The PDK used here is ASAP7 with modified .lib files: the timing, capacitance and power values were changed, while the .lef, .gds and wire RC files are unchanged. All results below are for the modified .lib, and differ from what the original PDK gives.

### src/rtl/pin_pkg.sv
// Shared types and key codes for the pinPac_t keypad interface.
package pin_pkg;

    localparam int         PIN_LEN       = 4;
    localparam logic [3:0] KEY_STAR      = 4'hA;
    localparam logic [3:0] KEY_HASH      = 4'hB;
    localparam logic [3:0] DIGIT_INVALID = 4'hF;

    typedef struct packed {
        logic       status;
        logic [3:0] digit1;
        logic [3:0] digit2;
        logic [3:0] digit3;
        logic [3:0] digit4;
    } pinPac_t;

    typedef enum logic {
        IDLE  = 1'b0,
        ENTRY = 1'b1
    } entry_state_t;

endpackage

### src/rtl/inactivity_timer.sv
// Idle-clock counter: runs while enabled, flags expiry on its last count.
module inactivity_timer #(
    parameter int TIMEOUT_CYCLES = 50_000_000
) (
    input  logic clk,
    input  logic rst,
    input  logic run,
    input  logic restart,
    output logic expire
);

    localparam int            TW   = $clog2(TIMEOUT_CYCLES);
    localparam logic [TW-1:0] LAST = TW'(TIMEOUT_CYCLES - 1);

    logic [TW-1:0] count;

    // Expiry itself returns the count to zero, so it can never wrap.
    always_ff @(posedge clk or negedge rst) begin
        if (!rst) begin
            count <= '0;
        end else if (!run || restart || count == LAST) begin
            count <= '0;
        end else begin
            count <= count + 1'b1;
        end
    end

    assign expire = run && (count == LAST);

endmodule

### src/rtl/pin_entry_assembler.sv
// Collects decoded key presses into a 4-digit PIN and emits a pinPac_t on '*'.
module pin_entry_assembler
    import pin_pkg::*;
#(
    parameter int TIMEOUT_CYCLES = 50_000_000
) (
    input  logic       clk,
    input  logic       rst,
    input  logic       key_valid,
    input  logic [3:0] key_code,
    output pinPac_t    pin_out,
    output logic [2:0] digit_count,
    output logic       entry_active,
    output logic       timeout_pulse
);

    entry_state_t               state;
    entry_state_t               state_next;
    logic [PIN_LEN-1:0][3:0]    buffer;   // buffer[0] holds digit1
    logic                       is_digit;
    logic                       is_star;
    logic                       is_hash;
    logic                       expire;
    logic                       timeout;

    assign is_digit = key_valid && (key_code <= 4'd9);
    assign is_star  = key_valid && (key_code == KEY_STAR);
    assign is_hash  = key_valid && (key_code == KEY_HASH);

    inactivity_timer #(
        .TIMEOUT_CYCLES(TIMEOUT_CYCLES)
    ) u_timer (
        .clk     (clk),
        .rst     (rst),
        .run     (state == ENTRY),
        .restart (is_digit),
        .expire  (expire)
    );

    // A meaningful key in the expiry cycle wins over the timeout.
    assign timeout = expire && !(is_digit || is_star || is_hash);

    always_comb begin
        state_next = state;
        if (is_digit) begin
            state_next = ENTRY;
        end else if (is_star || is_hash || timeout) begin
            state_next = IDLE;
        end
    end

    always_ff @(posedge clk or negedge rst) begin
        if (!rst) begin
            state <= IDLE;
        end else begin
            state <= state_next;
        end
    end

    always_ff @(posedge clk or negedge rst) begin
        if (!rst) begin
            buffer        <= {PIN_LEN{DIGIT_INVALID}};
            digit_count   <= 3'd0;
            pin_out       <= {1'b0, {PIN_LEN{DIGIT_INVALID}}};
            timeout_pulse <= 1'b0;
        end else begin
            pin_out.status <= 1'b0;
            timeout_pulse  <= 1'b0;
            if (is_digit) begin
                if (digit_count < 3'(PIN_LEN)) begin
                    buffer[digit_count[1:0]] <= key_code;
                    digit_count              <= digit_count + 3'd1;
                end else begin
                    // Full buffer: drop the oldest digit, keep the last four.
                    buffer <= {key_code, buffer[PIN_LEN-1:1]};
                end
            end else if (is_star) begin
                pin_out     <= {1'b1, buffer[0], buffer[1], buffer[2], buffer[3]};
                buffer      <= {PIN_LEN{DIGIT_INVALID}};
                digit_count <= 3'd0;
            end else if (is_hash || timeout) begin
                buffer        <= {PIN_LEN{DIGIT_INVALID}};
                digit_count   <= 3'd0;
                timeout_pulse <= timeout;
            end
        end
    end

    assign entry_active = (state == ENTRY);

endmodule
### config.mk
export PLATFORM = asap7
export DESIGN_NAME = pin_entry_assembler
export DESIGN_NICKNAME = d
export VERILOG_FILES = /design/src/rtl/pin_pkg.sv /design/src/rtl/inactivity_timer.sv /design/src/rtl/pin_entry_assembler.sv
export SDC_FILE = /design/constraint.sdc
export NUM_CORES = 1
export LEC_CHECK = 0
export BC_NLDM_LIB_FILES = /design/modified/asap7sc7p5t_AO_RVT_FF_nldm_211120.lib /design/modified/asap7sc7p5t_INVBUF_RVT_FF_nldm_220122.lib /design/modified/asap7sc7p5t_OA_RVT_FF_nldm_211120.lib /design/modified/asap7sc7p5t_SIMPLE_RVT_FF_nldm_211120.lib /design/modified/asap7sc7p5t_SEQ_RVT_FF_nldm_220123.lib
export BUFFER_PORTS_ARGS = -buffer_cell BUFx2_ASAP7_75t_R
export CAP_MARGIN = 10
export CORE_MARGIN = 2
export CORE_UTILIZATION = 27
export CORNER = BC
export CTS_BUF_LIST = BUFx16f_ASAP7_75t_R
export CTS_CLUSTER_DIAMETER = 10
export CTS_CLUSTER_SIZE = 16
export DETAILED_ROUTE_END_ITERATION = 10
export GPL_TIMING_DRIVEN = 0
export PLACE_DENSITY = 0.53
export SLEW_MARGIN = 20
export SYNTH_ARGS = -nofsm -noshare
export SYNTH_HDL_FRONTEND = slang
export SYNTH_SLANG_ARGS = --single-unit
### constraint.sdc
# times in ps, capacitances in fF
create_clock -name clk -period 200 [get_ports clk]
set_input_delay 10 -clock clk [delete_from_list [all_inputs] [get_ports clk]]
set_output_delay 10 -clock clk [all_outputs]
set_load 5 [all_outputs]
### asap7_excerpts/config.mk
# Excerpt of asap7/config.mk
# A value set with ?= is a default, which the design's own settings replace.
export DONT_USE_CELLS          = *x1p*_ASAP7* *xp*_ASAP7*
export DONT_USE_CELLS          += SDF* ICG*
export PLACE_DENSITY ?= 0.60
export MIN_ROUTING_LAYER       ?= M2
export MIN_CLK_ROUTING_LAYER   ?= M4
export MAX_ROUTING_LAYER       ?= M7
### asap7_excerpts/tech.lef
# Excerpt of asap7/lef/asap7_tech_1x_201209.lef
LAYER M2
  TYPE ROUTING ;
  DIRECTION HORIZONTAL ;
  WIDTH 0.018 ;
  PITCH 0.045 0.036 ;
END M2
LAYER M3
  TYPE ROUTING ;
  DIRECTION VERTICAL ;
  PITCH 0.036 ;
  WIDTH 0.018 ;
END M3
LAYER M4
  TYPE ROUTING ;
  DIRECTION HORIZONTAL ;
  PITCH 0.048 ;
  WIDTH 0.024 ;
END M4
LAYER M5
  TYPE ROUTING ;
  DIRECTION VERTICAL ;
  PITCH 0.048 ;
  WIDTH 0.024 ;
END M5
LAYER M6
  TYPE ROUTING ;
  DIRECTION HORIZONTAL ;
  PITCH 0.064 ;
  WIDTH 0.032 ;
END M6
LAYER M7
  TYPE ROUTING ;
  DIRECTION VERTICAL ;
  PITCH 0.064 ;
  WIDTH 0.032 ;
  TYPE ROUTING ;
  DIRECTION VERTICAL ;
END M7
# Excerpt of asap7/lef/asap7sc7p5t_28_R_1x_220121a.lef
SITE asap7sc7p5t
  CLASS CORE ;
  SIZE 0.054 BY 0.270 ;
END asap7sc7p5t
### asap7_excerpts/setRC.tcl
# Excerpt of asap7/setRC.tcl
# Resistance in kohm and capacitance in fF, per um of wire. Final timing uses extracted values instead.
set_layer_rc -layer M2 -resistance 4.62311E-02 -capacitance 1.84542E-01
set_layer_rc -layer M3 -resistance 3.63251E-02 -capacitance 1.53955E-01
set_layer_rc -layer M4 -resistance 2.03083E-02 -capacitance 1.89434E-01
set_layer_rc -layer M5 -resistance 1.93005E-02 -capacitance 1.71593E-01
set_layer_rc -layer M6 -resistance 1.18619E-02 -capacitance 1.76146E-01
set_layer_rc -layer M7 -resistance 1.25311E-02 -capacitance 1.47030E-01
set_wire_rc -signal -resistance 3.23151E-02 -capacitance 1.73323E-01
set_wire_rc -clock -resistance 5.13971E-02 -capacitance 1.44549E-01
### asap7_excerpts/modified/cells.lib
/* modified .lib (not the original values) */
/* Excerpt of the modified library that the flow read. Cells: for some kinds of gate, the type with
   the most total area after synthesis of the first run. Some cells of the worst setup path after
   layout of the first run are included. Some of that path's arcs have their delay table, with only
   the index points near the path's slews and loads. Of an arc's conditions, only those that set its
   delay on the path are kept. The other tables are samples, cut to their first index points. All
   files have the units and conditions of the first. Everything else is left out. */
/* /design/modified/asap7sc7p5t_AO_RVT_FF_nldm_211120.lib (modified) */
library (asap7sc7p5t_AO_RVT_FF_nldm_211120) {
  delay_model : table_lookup;
  capacitive_load_unit (1,ff);
  leakage_power_unit : "1pW";
  time_unit : "1ps";
  voltage_unit : "1V";
  input_threshold_pct_fall : 50;
  input_threshold_pct_rise : 50;
  nom_voltage : 0.77;
  output_threshold_pct_fall : 50;
  output_threshold_pct_rise : 50;
  slew_lower_threshold_pct_fall : 10;
  slew_lower_threshold_pct_rise : 10;
  slew_upper_threshold_pct_fall : 90;
  slew_upper_threshold_pct_rise : 90;
  lu_table_template (delay_template_7x7_x1) {
    variable_1 : input_net_transition;
    variable_2 : total_output_net_capacitance;
  }
  power_lut_template (power_template_7x7_x1) {
    variable_1 : input_transition_time;
    variable_2 : total_output_net_capacitance;
  }
  cell (AO21x1_ASAP7_75t_R) {
    area : 0.08748;
    leakage_power () {
      value : 85.2957;
    }
    pin (Y) {
      direction : output;
      function : "(A1 * A2) + (B)";
      internal_power () {
        related_pin : "B";
        when : "(!A1 * !A2)";
        rise_power (power_template_7x7_x1) {
          index_1 ("5, 10, 20");
          index_2 ("0.72, 1.44, 2.88");
          values ( \
            "0.118335, 0.123902, 0.12873", \
            "0.112653, 0.117234, 0.122231", \
            "0.109326, 0.113478, 0.118756" \
          );
        }
      }
    }
    pin (A1) {
      direction : input;
      capacitance : 0.446406;
    }
    pin (A2) {
      direction : input;
      capacitance : 0.456605;
    }
    pin (B) {
      direction : input;
      capacitance : 0.456813;
    }
  }
  cell (AOI22x1_ASAP7_75t_R) {
    area : 0.1458;
    pin (Y) {
      direction : output;
      function : "(!A1 * !B1) + (!A1 * !B2) + (!A2 * !B1) + (!A2 * !B2)";
      timing () {
        related_pin : "A1";
        timing_sense : negative_unate;
        timing_type : combinational;
        when : "(A2 * !B1 * B2)";
        cell_rise (delay_template_7x7_x1) {
          index_1 ("40, 80, 160");
          index_2 ("0.72, 1.44");
          values ( \
            "15.8763, 18.4168", \
            "20.9585, 24.2797", \
            "28.525, 32.6019" \
          );
        }
      }
    }
    pin (A1) {
      direction : input;
      capacitance : 0.863215;
    }
    pin (A2) {
      direction : input;
      capacitance : 0.961171;
    }
    pin (B1) {
      direction : input;
      capacitance : 0.794297;
    }
    pin (B2) {
      direction : input;
      capacitance : 0.898963;
    }
  }
}
/* /design/modified/asap7sc7p5t_INVBUF_RVT_FF_nldm_220122.lib (modified) */
library (asap7sc7p5t_INVBUF_RVT_FF_nldm_211120) {
  lu_table_template (delay_template_7x7_x1) {
    variable_1 : input_net_transition;
    variable_2 : total_output_net_capacitance;
  }
  cell (BUFx6f_ASAP7_75t_R) {
    area : 0.1458;
    leakage_power () {
      value : 412.269;
    }
    pin (Y) {
      direction : output;
      function : "A";
      timing () {
        related_pin : "A";
        timing_sense : positive_unate;
        timing_type : combinational;
        cell_fall (delay_template_7x7_x1) {
          index_1 ("10, 20");
          index_2 ("2.88, 5.76");
          values ( \
            "17.3746, 19.4793", \
            "21.3728, 23.5101" \
          );
        }
      }
    }
    pin (A) {
      direction : input;
      capacitance : 1.03986;
    }
  }
  cell (INVx1_ASAP7_75t_R) {
    area : 0.04374;
    leakage_power () {
      value : 47.2935;
    }
    pin (Y) {
      direction : output;
      function : "!A";
      timing () {
        related_pin : "A";
        timing_sense : negative_unate;
        timing_type : combinational;
        cell_rise (delay_template_7x7_x1) {
          index_1 ("5, 10");
          index_2 ("0.72, 1.44, 2.88");
          values ( \
            "7.25876, 10.0188, 15.4234", \
            "9.32443, 12.3691, 17.7494" \
          );
        }
      }
    }
    pin (A) {
      direction : input;
      capacitance : 0.594833;
    }
  }
}
/* /design/modified/asap7sc7p5t_OA_RVT_FF_nldm_211120.lib (modified) */
library (asap7sc7p5t_OA_RVT_FF_nldm_211120) {
  lu_table_template (delay_template_7x7_x1) {
    variable_1 : input_net_transition;
    variable_2 : total_output_net_capacitance;
  }
  cell (OA21x2_ASAP7_75t_R) {
    area : 0.10206;
    leakage_power () {
      value : 151.543;
    }
    pin (Y) {
      direction : output;
      function : "(A1 * B) + (A2 * B)";
      timing () {
        related_pin : "A2";
        timing_sense : positive_unate;
        timing_type : combinational;
        cell_fall (delay_template_7x7_x1) {
          index_1 ("5, 10, 20");
          index_2 ("11.52, 23.04, 46.08");
          values ( \
            "23.67, 34.1602, 54.8122", \
            "24.7063, 35.2104, 55.8727", \
            "26.9985, 37.4848, 58.1374" \
          );
        }
      }
    }
    pin (A1) {
      direction : input;
      capacitance : 0.513236;
    }
    pin (A2) {
      direction : input;
      capacitance : 0.538247;
    }
    pin (B) {
      direction : input;
      capacitance : 0.528146;
    }
  }
}
/* /design/modified/asap7sc7p5t_SIMPLE_RVT_FF_nldm_211120.lib (modified) */
library (asap7sc7p5t_SIMPLE_RVT_FF_nldm_250407) {
  lu_table_template (delay_template_7x7) {
    variable_1 : input_net_transition;
    variable_2 : total_output_net_capacitance;
  }
  power_lut_template (power_template_7x7) {
    variable_1 : input_transition_time;
    variable_2 : total_output_net_capacitance;
  }
  cell (AND3x1_ASAP7_75t_R) {
    area : 0.08748;
    cell_leakage_power : 84.4718;
    leakage_power () {
      value : 84.4718;
    }
    pin (Y) {
      direction : output;
      function : "(A * B * C)";
      timing () {
        related_pin : "A";
        timing_sense : positive_unate;
        timing_type : combinational;
        cell_rise (delay_template_7x7) {
          index_1 ("5, 10");
          index_2 ("0.72, 1.44, 2.88");
          values ( \
            "12.5068, 14.5395, 18.0104", \
            "13.5039, 15.5253, 18.9908" \
          );
        }
      }
    }
    pin (A) {
      direction : input;
      capacitance : 0.450792;
    }
    pin (B) {
      direction : input;
      capacitance : 0.422588;
    }
    pin (C) {
      direction : input;
      capacitance : 0.445338;
    }
  }
  cell (NAND2x1_ASAP7_75t_R) {
    area : 0.08748;
    cell_leakage_power : 74.4833;
    leakage_power () {
      value : 74.4833;
    }
    pin (Y) {
      direction : output;
      function : "(!A) + (!B)";
      timing () {
        related_pin : "A";
        timing_sense : negative_unate;
        timing_type : combinational;
        cell_rise (delay_template_7x7) {
          index_1 ("5, 10, 20");
          index_2 ("0.72, 1.44");
          values ( \
            "11.2447, 14.1479", \
            "13.6213, 16.5419", \
            "17.8267, 21.3018" \
          );
        }
      }
      internal_power () {
        related_pin : "B";
        rise_power (power_template_7x7) {
          index_1 ("5, 10");
          index_2 ("0.72, 1.44, 2.88");
          values ( \
            "0.271942, 0.29732, 0.320541", \
            "0.248027, 0.270045, 0.295656" \
          );
        }
      }
    }
    pin (A) {
      direction : input;
      capacitance : 0.949502;
    }
    pin (B) {
      direction : input;
      capacitance : 0.950884;
    }
  }
  cell (NOR2x1_ASAP7_75t_R) {
    area : 0.08748;
    cell_leakage_power : 47.7078;
    leakage_power () {
      value : 47.7078;
    }
    pin (Y) {
      direction : output;
      function : "(!A * !B)";
      timing () {
        related_pin : "A";
        timing_sense : negative_unate;
        timing_type : combinational;
        cell_rise (delay_template_7x7) {
          index_1 ("5, 10, 20");
          index_2 ("0.72, 1.44");
          values ( \
            "8.9924, 11.496", \
            "10.6076, 13.1912", \
            "12.6886, 15.7689" \
          );
        }
      }
    }
    pin (A) {
      direction : input;
      capacitance : 1.06765;
    }
    pin (B) {
      direction : input;
      capacitance : 1.08211;
    }
  }
  cell (OR4x1_ASAP7_75t_R) {
    area : 0.10206;
    cell_leakage_power : 114.727;
    leakage_power () {
      value : 114.727;
    }
    pin (Y) {
      direction : output;
      function : "(A) + (B) + (C) + (D)";
      timing () {
        related_pin : "B";
        timing_sense : positive_unate;
        timing_type : combinational;
        cell_fall (delay_template_7x7) {
          index_1 ("10, 20, 40");
          index_2 ("1.44, 2.88");
          values ( \
            "21.4978, 25.1646", \
            "23.1617, 26.8302", \
            "26.2517, 29.9757" \
          );
        }
      }
    }
    pin (A) {
      direction : input;
      capacitance : 0.545252;
    }
    pin (B) {
      direction : input;
      capacitance : 0.509325;
    }
    pin (C) {
      direction : input;
      capacitance : 0.508237;
    }
    pin (D) {
      direction : input;
      capacitance : 0.523268;
    }
  }
  cell (OR5x1_ASAP7_75t_R) {
    area : 0.11664;
    pin (Y) {
      direction : output;
      function : "(A) + (B) + (C) + (D) + (E)";
      timing () {
        related_pin : "D";
        timing_sense : positive_unate;
        timing_type : combinational;
        cell_fall (delay_template_7x7) {
          index_1 ("10, 20, 40");
          index_2 ("0.72, 1.44, 2.88");
          values ( \
            "24.9201, 27.3978, 31.41", \
            "26.2096, 28.6873, 32.6972", \
            "28.3858, 30.886, 34.9181" \
          );
        }
      }
    }
    pin (A) {
      direction : input;
      capacitance : 0.470892;
    }
    pin (B) {
      direction : input;
      capacitance : 0.433657;
    }
    pin (C) {
      direction : input;
      capacitance : 0.431993;
    }
    pin (D) {
      direction : input;
      capacitance : 0.43233;
    }
    pin (E) {
      direction : input;
      capacitance : 0.466169;
    }
  }
  cell (TIEHIx1_ASAP7_75t_R) {
    area : 0.04374;
    cell_leakage_power : 0.830252;
    leakage_power () {
      value : 0.830252;
    }
    pin (H) {
      direction : output;
      function : "1";
    }
  }
  cell (XOR2x2_ASAP7_75t_R) {
    area : 0.16038;
    cell_leakage_power : 181.378;
    leakage_power () {
      value : 181.378;
    }
    pin (Y) {
      direction : output;
      function : "(A * !B) + (!A * B)";
      timing () {
        related_pin : "A";
        timing_sense : non_unate;
        timing_type : combinational;
        cell_rise (delay_template_7x7) {
          index_1 ("5, 10");
          index_2 ("1.44, 2.88");
          values ( \
            "24.6444, 27.4026", \
            "26.2099, 28.9724" \
          );
        }
      }
    }
    pin (A) {
      direction : input;
      capacitance : 0.985868;
    }
    pin (B) {
      direction : input;
      capacitance : 1.07092;
    }
  }
}
/* /design/modified/asap7sc7p5t_SEQ_RVT_FF_nldm_220123.lib (modified) */
library (asap7sc7p5t_SEQ_RVT_FF_nldm_220123) {
  lu_table_template (delay_template_7x7) {
    variable_1 : input_net_transition;
    variable_2 : total_output_net_capacitance;
  }
  power_lut_template (passive_power_template_7x1) {
    variable_1 : input_transition_time;
  }
  cell (DFFASRHQNx1_ASAP7_75t_R) {
    area : 0.37908;
    leakage_power () {
      value : 364.182;
    }
    pin (QN) {
      direction : output;
      function : "IQN";
      timing () {
        related_pin : "CLK";
        timing_sense : non_unate;
        timing_type : rising_edge;
        cell_fall (delay_template_7x7) {
          index_1 ("5, 10");
          index_2 ("0.72, 1.44");
          values ( \
            "35.792, 39.6319", \
            "37.2935, 41.1383" \
          );
        }
      }
    }
    pin (CLK) {
      direction : input;
      capacitance : 0.417616;
      internal_power () {
        when : "(!D * !RESETN * !SETN * !QN)";
        rise_power (passive_power_template_7x1) {
          index_1 ("5, 10, 20");
          values ( \
            "0.391365, 0.385702, 0.380217" \
          );
        }
      }
    }
    pin (D) {
      direction : input;
      capacitance : 0.517446;
    }
    pin (RESETN) {
      direction : input;
      capacitance : 0.666414;
    }
    pin (SETN) {
      direction : input;
      capacitance : 0.966502;
    }
    ff (IQN,IQNN) {
      clear : "!SETN";
      clocked_on : "CLK";
      next_state : "!D";
      preset : "!RESETN";
    }
  }
}
The following results are with the modified .lib, not the original.
* Cells and area after synthesis of the first run, for the excerpt's cell types
** Instances and area
- DFFASRHQNx1 :: count 64, area 24.261 µm²
- NAND2x1 :: count 33, area 2.887 µm²
- AO21x1 :: count 24, area 2.100 µm²
- OA21x2 :: count 20, area 2.041 µm²
- AND3x1 :: count 20, area 1.750 µm²
- AOI22x1 :: count 12, area 1.750 µm²
- INVx1 :: count 33, area 1.443 µm²
- OR4x1 :: count 13, area 1.327 µm²
- XOR2x2 :: count 5, area 0.802 µm²
- BUFx6f :: count 5, area 0.729 µm²
- OR5x1 :: count 6, area 0.700 µm²
- NOR2x1 :: count 2, area 0.175 µm²
- TIEHIx1 :: count 1, area 0.044 µm²
- types not in the excerpt (15) :: count 72, area 7.611 µm²
- all cells :: count 310, area 47.618 µm²

* Cell delays on the worst setup path of the routed design of the first run
Extracted parasitics: loads include the wires, and delays are computed at the effective capacitance, not at the whole load.
** Start of the path
- Path type :: flip-flop to flip-flop
- Launch clock arrival :: 45.4 ps
** Arc by arc
- DFFASRHQNx1 :: pins CLK -> QN, transitions rise -> fall, input wire delay 0.0 ps, input transition 9.4 ps, fanout 1, load capacitance 1.09 fF, cell delay 39.1 ps
- BUFx6f :: pins A -> Y, transitions fall -> fall, input wire delay 0.1 ps, input transition 16.3 ps, fanout 2, load capacitance 1.41 fF, cell delay 18.8 ps
- OR5x1 :: pins A -> Y, transitions fall -> fall, input wire delay 0.2 ps, input transition 6.3 ps, fanout 2, load capacitance 1.61 fF, cell delay 22.5 ps
- OR5x1 :: pins D -> Y, transitions fall -> fall, input wire delay 0.1 ps, input transition 12.8 ps, fanout 1, load capacitance 1.21 fF, cell delay 26.9 ps
- OR4x1 :: pins B -> Y, transitions fall -> fall, input wire delay 0.2 ps, input transition 11.2 ps, fanout 3, load capacitance 2.17 fF, cell delay 23.4 ps
- OA21x2 :: pins A2 -> Y, transitions fall -> fall, input wire delay 0.3 ps, input transition 14.0 ps, fanout 19, load capacitance 19.25 fF, cell delay 30.8 ps
- AOI22x1 :: pins A1 -> Y, transitions fall -> rise, input wire delay 3.3 ps, input transition 44.6 ps, fanout 1, load capacitance 0.65 fF, cell delay 16.2 ps
** At the end point
- Data arrival time :: 227.2 ps
- Required time :: 230.7 ps
- Path slack :: 3.5 ps

The following results are with the modified .lib, not the original.
==> results of run 1 <==
cell type report:
type,instances,area [um2]
fill,815,111
clock buffer,9,2.89
sequential,64,24.3
tie,64,2.80
timing repair buffer,49,4.29
clock inverter,7,0.365
tap,96,2.80
multi-input combinational,193,19.9
buffer,13,1.22
inverter,33,1.49
critical path, cell delays in order (launching register included):
cell and delay, ps:
DFFASRHQNx1 39, BUFx6f 19, OR5x1 22, OR5x1 27, OR4x1 23, OA21x2 31, AOI22x1 16
power by group through the flow:
stage          Sequential (W)  Clock [W]  Combinational, W
2_1_floorplan        0.000709          0          0.000473
3_3_place_gp         0.000726          0          0.000597
3_5_place_dp         0.000725          0          0.000606
4_1_cts              0.000713   0.000801          0.000617
5_1_grt              0.000720   0.000814          0.000640
6_report             0.000712   0.000793          0.000610
layer usage:
layer | vias up | part of all wire | global-route usage
M1 | 1246 | - | -
M4 | 33 | 0.049 | 0.00987
M7 | - | 0 | 0
M5 | 0 | 0.029 | 0.0135
M6 | 0 | 0 | 0
M2 | 1861 | 0.44 | 0.0922
M3 | 111 | 0.48 | 0.0723
registers in the layout, indices dropped and copies added, names as in the netlist:
| signal | cells |
|---|---|
| buffer | 16 |
| digit_count | 3 |
| entry_active | 1 |
| u_timer.count | 26 |
| pin_out | 17 |
| timeout_pulse | 1 |
path summary, 6_finish.rpt:
check	slack [ps]	to	cells past startpoint
hold reg to reg	39	buffer[0]$_DFFE_PN1P_	1
min in group asynchronous	11	u_timer.count[11]$_DFF_PN0_	3
hold / removal	4	digit_count[0]$_DFFE_PN0P_	4
max in group asynchronous	111	pin_out[0]$_DFFE_PN1P_	4
setup / recovery	4	buffer[10]$_DFFE_PN1P_	6
setup reg to reg	4	buffer[10]$_DFFE_PN1P_	6
cell usage in the layout, fill, tap and decap left out:
cell,instances
AND3x1,19
INVx3,2
NAND3x1,1
OR3x1,6
AND3x2,1
OR5x1,6
BUFx2,42
XOR2x2,5
BUFx3,13
OA21x2,20
AND2x2,10
OR2x2,5
DFFASRHQNx1,64
OA211x2,13
BUFx16f,11
OAI21x1,10
BUFx4f,2
AO21x1,24
AO32x1,4
NOR2x1,2
INVx1,35
OA22x2,1
AOI21x1,4
NOR3x1,1
OR4x1,13
AOI22x1,12
XNOR2x2,2
TIEHIx1,64
INVx2,3
BUFx6f,3
NAND2x1,33
AND4x1,1
through the flow:
step,setup TNS (ps),setup WS [ps],instance area (um2),cells
global route,-1.71,-0.805,60.0,528
global placement,-366,-16.5,55.3,496
floorplan,-45.8,-8.06,50.5,373
finish,0,3.54,60.0,528
CTS,0,0.0974,60.3,529
detailed placement,-401,-16.3,55.9,498
logic make-up after synthesis:
logic type | Yosys count | synth area share
DFF | 64 | 0.509
xor gates and xnor gates | 7 | 0.0236
and+or+nand+nor | 98 | 0.191
buffers and inverters | 52 | 0.0723
AOI/OAI and AO/OA | 88 | 0.203
other | 1 | 0.000919
what timing repair did:
action                                  in CTS  in global routing
hold buffers                                 6                  0
setup buffers                               12                  1
pin swaps                                    3                  2
endpoints found under the setup margin      33                 20
hold endpoints to repair                    24                  0
gates resized for setup                      7                  3
gates cloned                                 1                  0
==> impl_metrics.env, run 1 <==
export IMPL_status="finished, final reports clean"
export IMPL_period_share=0.982
export IMPL_finish_utilization=0.351
export IMPL_wl_m4_um=46
export IMPL_grt_usage=0.0385
export IMPL_period_needed_ps=196
export IMPL_m2_length_um=415
export IMPL_clockBufferDepth=2
export IMPL_antenna_cells=0
export IMPL_ys_seq_area_frac=0.509
export IMPL_finalPower_w=0.00211
export IMPL_end_kind="flip-flop"
export IMPL_min_from="key_code[1]"
export IMPL_switching_share=0.260
export IMPL_vias_per_cell=6.16
export IMPL_netlist_area_leader_share=0.509
export IMPL_critical_path_class="flip-flop to flip-flop"
export IMPL_hold_viol_final=0
export IMPL_ir_drop_mv=7.48
export IMPL_leakage_nw=44.6
export IMPL_drt_first_pass_iters=4
export IMPL_dieWidth_um=17.3
export IMPL_cts_max_level=3
export IMPL_worstPathArrival_ps=227
export IMPL_io_buffers=27
export IMPL_rsz0062_at_grt="yes"
export IMPL_root_buffer="BUFx16f"
export IMPL_powerDensity_nw_per_um2=35200
export IMPL_cts_tree="done"
export IMPL_r2r_start="u_timer.count[12]$_DFF_PN0_"
export IMPL_yosysWarningCount=1
export IMPL_wirelength_um=940
export IMPL_grt_pass1_wl_um=1500
export IMPL_fmax_ghz=5.09
export IMPL_synth_most_common_cell="DFFASRHQNx1"
export IMPL_yosysTopAreaCell="DFFASRHQNx1"
export IMPL_cts_buffers=9
export IMPL_synthTopCellsByCount="64 x DFFASRHQNx1, 33 x INVx1, 33 x NAND2x1, 24 x AO21x1"
export IMPL_drc=0
export IMPL_gp_congestion=0.549
export IMPL_p_sw_w=0.000550
export IMPL_drive_gt1_frac=0.308
export IMPL_grt_overflow_total=0
export IMPL_hold_class="input pin to flip-flop"
export IMPL_finalMaxSlewViolations=0
export IMPL_cp_start_kind="flip-flop"
export IMPL_netlist_area_um2=47.6
export IMPL_dieArea_um2=299
export IMPL_critical_path_startpoint="u_timer.count[12]$_DFF_PN0_"
export IMPL_clk_latency_ps=46
export IMPL_clkPwrFrac=0.375
export IMPL_synth_area_leaders="DFFASRHQNx1 51%, NAND2x1 6.1%, AO21x1 4.4%"
export IMPL_synth_top_flop_cell="DFFASRHQNx1"
export IMPL_cp_max_fo=19
export IMPL_die_y_um=17.3
export IMPL_slew_headroom=0.734
export IMPL_grt_pass1_vias=2915
export IMPL_postSynthAreaPerCell_um2=0.154
export IMPL_required_ps=231
export IMPL_timing_worst_slew_pin_value_ps=85.0
export IMPL_wl_per_cell_um=1.78
export IMPL_path_clk_slew_ps=9
export IMPL_vias=3251
export IMPL_synthArstFlopShare=1.00
export IMPL_start_util=0.279
export IMPL_nNetsFinal=434
export IMPL_syn2layout_area_growth_pct=26.0
export IMPL_skew_ps=4.00
export IMPL_intPower_w=0.00157
export IMPL_setup_viol=0
export IMPL_drv_cap=0
export IMPL_rows=48
export IMPL_grt_max_degree=29
export IMPL_synth_distinct_cells=28
export IMPL_netlist_instances=310
export IMPL_clkSinkCount=64
export IMPL_seqPwrFrac=0.337
export IMPL_dp_final_hpwl_um=682
export IMPL_boundaryPins=29
export IMPL_ys_ff_latch=64
export IMPL_route_m3_wl_um=451
export IMPL_antenna_left=0
export IMPL_coreArea_um2=171
export IMPL_drt_iter0_drc=91
export IMPL_holdWs_ps=4.02
export IMPL_power_frac_comb=0.288
(Power assumes the default switching activity.)
==> run 2: changes to the inputs <==
--- a/config.mk
+++ b/config.mk
@@ -13,10 +13,11 @@
 export CORNER = BC
 export CTS_BUF_LIST = BUFx16f_ASAP7_75t_R
 export CTS_CLUSTER_DIAMETER = 10
-export CTS_CLUSTER_SIZE = 16
+export CTS_CLUSTER_SIZE = 25
 export DETAILED_ROUTE_END_ITERATION = 10
 export GPL_TIMING_DRIVEN = 0
 export PLACE_DENSITY = 0.53
+export SETUP_SLACK_MARGIN = 5.0
 export SLEW_MARGIN = 20
 export SYNTH_ARGS = -nofsm -noshare
 export SYNTH_HDL_FRONTEND = slang
==> constraint.sdc (replaced) <==
# times in ps, capacitances in fF
create_clock -name clk -period 175 [get_ports clk]
set_input_delay 8.75 -clock clk [delete_from_list [all_inputs] [get_ports clk]]
set_output_delay 8.75 -clock clk [all_outputs]
set_load 5 [all_outputs]
The following results are with the modified .lib, not the original.
==> run 2 against run 1 <==
Effect of this change: the flow now finishes with violations (negative setup slack); maximum frequency down 1.8%; sequential power rose by 14%; highest routed layer unchanged; setup slack got worse by 29 ps; clock power up 23%; register-to-register slack got worse by 29 ps.
==> impl_metrics.env, run 2 (synthesis gave the netlist of run 1 again) <==
export IMPL_status="finished with violations"
export IMPL_violations="negative setup slack"
export IMPL_cp_max_fo=8
export IMPL_period_share=1.14
export IMPL_drt_first_pass_iters=2
export IMPL_cp_slowest_cell="DFFASRHQNx1"
export IMPL_boundaryPins=29
export IMPL_largest_reg_flops=26
export IMPL_finalPower_w=0.00255
export IMPL_rows=48
export IMPL_path_clk_slew_ps=10
export IMPL_final_cell_mix="64 x DFFASRHQNx1, 64 x TIEHIx1, 36 x BUFx2"
export IMPL_powerDensity_nw_per_um2=40400
export IMPL_end_kind="flip-flop"
export IMPL_syn2layout_area_growth_pct=32.2
export IMPL_worstPathArrival_ps=231
export IMPL_grt_max_degree=29
export IMPL_cts_buffers=9
export IMPL_dp_final_hpwl_um=677
export IMPL_hold_viol_final=0
export IMPL_setup_viol=40
export IMPL_start_util=0.279
export IMPL_required_ps=206
export IMPL_drt_iter0_drc=110
export IMPL_critical_path_class="flip-flop to flip-flop"
export IMPL_clkSinkCount=64
export IMPL_cts_max_level=3
export IMPL_dieWidth_um=17.3
export IMPL_drc=0
export IMPL_finalMaxSlewViolations=0
export IMPL_stdcell_count=542
export IMPL_fill_cells=835
export IMPL_timing_worst_slew_pin_value_ps=51.1
export IMPL_antenna_left=0
export IMPL_dp_cells=498
export IMPL_reg_top3="u_timer.count x26, pin_out x17, buffer x16"
export IMPL_vias=3320
export IMPL_drv_cap=0
export IMPL_vias_per_cell=6.13
export IMPL_root_buffer="BUFx16f"
export IMPL_wl_per_cell_um=1.76
export IMPL_drive_gt1_frac=0.343
export IMPL_leakage_nw=50.6
export IMPL_hold_class="input pin to flip-flop"
export IMPL_path_cells="OR5x2 > OR4x1 > BUFx6f > BUFx6f > OR4x1 > NAND2x1 > AND3x1"
export IMPL_clockBufferDepth=2
export IMPL_clk_latency_ps=46
export IMPL_grt_usage=0.0389
export IMPL_coreArea_um2=171
export IMPL_fmax_ghz=5.00
export IMPL_grt_overflow_total=0
export IMPL_io_buffers=27
export IMPL_grt_pass1_wl_um=1530
export IMPL_slowest_delay_ps=40
export IMPL_grt_pass1_vias=3065
export IMPL_antenna_cells=0
export IMPL_die_y_um=17.3
export IMPL_rsz0062_at_grt="yes"
export IMPL_tns_ps=-419
export IMPL_skew_ps=3.44
export IMPL_top_register="u_timer.count"
export IMPL_wirelength_um=955
export IMPL_cts_tree="done"
export IMPL_slew_headroom=0.840
export IMPL_nNetsFinal=450
export IMPL_period_needed_ps=200
export IMPL_cp_start_kind="flip-flop"
export IMPL_ir_drop_mv=10.1
export IMPL_dieArea_um2=299
export IMPL_gp_congestion=0.550
export IMPL_fin_ws_ps=-25.0
export IMPL_place_ws_ps=-42.6
[run 2: cell types whose count changed in the layout (fill, tap and decap cells not counted), moves of 4 or more]
cell / change
BUFx6f: +4
BUFx3: +15
BUFx12f: +4
AND2x4: +4
AND2x2: -4
INVx1: -4
BUFx2: -6
[run 2: final timing paths]
path	to	slack (ps)	cells after the start	from
min	digit_count[0]$_DFFE_PN0P_	4	4	key_code[1]
max reg2reg	u_timer.count[15]$_DFF_PN0_	-25	7	u_timer.count[1]$_DFF_PN0_
min reg2reg	buffer[1]$_DFFE_PN1P_	38	1	buffer[1]$_DFFE_PN1P_
max	u_timer.count[15]$_DFF_PN0_	-25	7	u_timer.count[1]$_DFF_PN0_
min in group asynchronous	entry_active$_DFFE_PN0P_	5	3	rst
max in group asynchronous	buffer[13]$_DFFE_PN1P_	127	3	rst
[run 2: per-layer routing]
metal	vias up	track usage	routed length [um]
M1	1276	-	-
M2	1904	0.0877	409
M3	111	0.0777	473
M4	29	0.00922	43
M5	0	0.0142	29
M6	0	0	0
M7	-	0	0
[run 2: layout make-up]
type                    count  area [um2]  share of cell area
flip-flops and latches     64        24.3               0.385
multi-input cells         193        20.3               0.322
repair buffers             65        6.24              0.0991
clock buffers              10        3.21              0.0509
well taps                  96        2.80              0.0445
tie cells                  64        2.80              0.0445
plain buffers              13        1.66              0.0264
inverters                  33        1.53              0.0243
clock inverters             4       0.219             0.00347
[run 2: what timing repair did]
item / CTS / global route
pin swaps: 14 / 12
hold buffers: 6 / 0
cloned: 3 / 0
setup buffers: 19 / 8
gates resized for setup: 32 / 3
endpoints found under the hold margin: 21 / 0
endpoints found under the setup margin: 50 / 47
[run 2: where the power goes]
part	leakage, nW	switching [W]	internal [W]
registers	13.8	0.0000884	0.000723
logic	31.5	0.000336	0.000424
clock network	5.32	0.000210	0.000764
total	50.6	0.000635	0.00191
[run 2: per-stage QoR]
stage | hold WS, ps | area (um2) | utilization
after detailed placement | 24.0 | 56.1 | 0.328
after global placement | 38.5 | 55.4 | 0.325
final | 3.90 | 63.0 | 0.369
after global routing | 3.27 | 63.0 | 0.369
after CTS | 0.699 | 62.3 | 0.365
after floorplan | -16.5 | 50.7 | -
[run 2: critical path, delay by kind of cell, from the launching register on]
family                 cells  cell delay [ps]
buffers and inverters      2               38
flip-flops                 1               40
AND/OR/NAND/NOR            5              105
==> run 3: changes to the inputs <==
--- a/config.mk
+++ b/config.mk
@@ -17,6 +17,7 @@
 export DETAILED_ROUTE_END_ITERATION = 10
 export GPL_TIMING_DRIVEN = 0
 export PLACE_DENSITY = 0.53
+export REMOVE_ABC_BUFFERS = 1
 export SETUP_SLACK_MARGIN = 5.0
 export SLEW_MARGIN = 20
 export SYNTH_ARGS = -nofsm -noshare
The following results are with the modified .lib, not the original.
==> run 3 against run 2 <==
Effect of this change: the flow still finishes with violations (negative setup slack); global-route usage increased by 0.26 points; via count increased by 4.4%; clock skew increased by 0.69 ps; first-iteration DRC count decreased by 30%; non-clock buffer count decreased by 11; flip-flop and latch count unchanged; final cell count decreased by 0.74%; total power decreased by 4.3%; final area decreased by 3.2%; largest cell class unchanged; utilization decreased by 1.2 points; critical path depth decreased by 1; register-to-register slack improved by 14 ps.
==> impl_metrics.env, run 3 (synthesis gave the netlist of run 1 again) <==
export IMPL_clkSinkCount=64
export IMPL_antenna_cells=0
export IMPL_vias_per_cell=6.44
export IMPL_cts_buffers=9
export IMPL_top_register="u_timer.count"
export IMPL_wirelength_um=1020
export IMPL_gp_congestion=0.545
export IMPL_dpl_cell_area_um2=53.2
export IMPL_setup_viol=8
export IMPL_cts_tree="done"
export IMPL_end_kind="flip-flop"
export IMPL_clk_latency_ps=46
export IMPL_finalPower_w=0.00244
export IMPL_critical_path_class="flip-flop to flip-flop"
export IMPL_fmax_ghz=5.38
export IMPL_leakage_nw=47.8
export IMPL_start_util=0.279
export IMPL_holdWs_ps=2.55
export IMPL_period_share=1.06
export IMPL_hold_class="input pin to async pin"
export IMPL_status="finished with violations"
export IMPL_die_y_um=17.3
export IMPL_rsz0062_at_grt="yes"
export IMPL_grt_max_degree=65
export IMPL_route_m3_wl_um=500
export IMPL_grt_pass1_wl_um=1600
export IMPL_drt_iter0_drc=77
export IMPL_dieArea_um2=299
export IMPL_reg_top3="u_timer.count x26, pin_out x17, buffer x16"
export IMPL_final_area_um2=60.9
export IMPL_path_clk_slew_ps=9
export IMPL_ir_drop_mv=9.67
export IMPL_clockBufferDepth=2
export IMPL_drc=0
export IMPL_slew_headroom=0.396
export IMPL_cts_max_level=3
export IMPL_syn2layout_area_growth_pct=28.0
export IMPL_cp_start_kind="flip-flop"
export IMPL_powerDensity_nw_per_um2=40000
export IMPL_required_ps=207
export IMPL_dieWidth_um=17.3
export IMPL_final_cell_mix="64 x DFFASRHQNx1, 64 x TIEHIx1, 37 x BUFx3"
export IMPL_cp_max_fo=5
export IMPL_hold_viol_final=0
export IMPL_timing_worst_slew_pin_value_ps=193
export IMPL_drive_gt1_frac=0.330
export IMPL_grt_overflow_total=0
export IMPL_dr_max_layer_used="M5"
export IMPL_skew_ps=4.13
export IMPL_violations="negative setup slack"
export IMPL_drv_cap=0
export IMPL_rows=48
export IMPL_period_needed_ps=186
export IMPL_vias=3465
export IMPL_coreArea_um2=171
export IMPL_grt_usage=0.0414
export IMPL_finalMaxSlewViolations=0
export IMPL_drt_first_pass_iters=4
export IMPL_wl_per_cell_um=1.89
export IMPL_grt_pass1_vias=3049
export IMPL_root_buffer="BUFx16f"
export IMPL_antenna_left=0
export IMPL_m2_length_um=402
export IMPL_wl_m4_um=79
export IMPL_worstPathArrival_ps=217
export IMPL_largest_reg_flops=26
export IMPL_tns_ps=-42.0
export IMPL_dp_final_hpwl_um=600
export IMPL_io_buffers=28
export IMPL_fin_ws_ps=-10.9
export IMPL_boundaryPins=29
export IMPL_finish_utilization=0.357
export IMPL_nNetsFinal=445
export IMPL_fill_cells=845
-- run 3: cell types whose count changed in the layout (fill, tap and decap cells not counted), sizes merged --
cell and delta:
AND3 +2, BUF -12, INV +2, OA21 +3, OR4 +1
-- run 3: final timing paths --
path	depth (start not counted)	slack [ps]	start	end
setup / recovery	6	-11	u_timer.count[3]$_DFF_PN0_	u_timer.count[15]$_DFF_PN0_
hold / removal	1	3	rst	u_timer.count[10]$_DFF_PN0_
setup reg to reg	6	-11	u_timer.count[3]$_DFF_PN0_	u_timer.count[15]$_DFF_PN0_
hold reg to reg	1	39	buffer[3]$_DFFE_PN1P_	buffer[3]$_DFFE_PN1P_
max in group asynchronous	1	95	rst	pin_out[13]$_DFFE_PN1P_
min in group clk	4	4	key_code[1]	digit_count[0]$_DFFE_PN0P_
-- run 3: critical path, cell delays in order (launching register included) --
cell         delay (ps)
DFFASRHQNx1          43
OR5x1                32
OR4x2                30
BUFx6f               19
OR4x1                21
NAND2x1              11
AND3x1               14
-- run 3: cell type report --
class	count	area, um2	share of cell area
Sequential cell	64	24.3	0.398
Tap cell	96	2.80	0.0459
Clock inverter	6	0.262	0.00431
Timing Repair Buffer	67	5.57	0.0914
Clock buffer	9	2.89	0.0474
Tie cell	64	2.80	0.0459
Multi-Input combinational cell	199	20.8	0.341
Inverter	33	1.56	0.0256
-- run 3: through the flow --
step                setup WS, ps  std cells
finish                     -10.9        538
global placement           -64.2        478
detailed placement         -62.4        478
global route               -15.6        538
CTS                        -11.9        521
floorplan                  -26.6        354
-- run 3: power by group --
part           internal, W  switching, W
Sequential        0.000725     0.0000993
Combinational     0.000390      0.000328
Clock             0.000689      0.000206
-- run 3: routing by layer --
metal | vias up | global-route usage
M1 | 1280 | -
M4 | 31 | 0.0131
M2 | 1979 | 0.0926
M5 | 0 | 0.0171
M7 | - | 0
M3 | 175 | 0.0797
M6 | 0 | 0
-- run 3: timing repair --
action	in CTS	in global routing
setup buffers	21	16
gates resized for setup	13	6
pin swaps	14	13
endpoints found under the hold margin	2	0
endpoints found under the setup margin	66	33
hold buffers	2	0
gates cloned	5	1
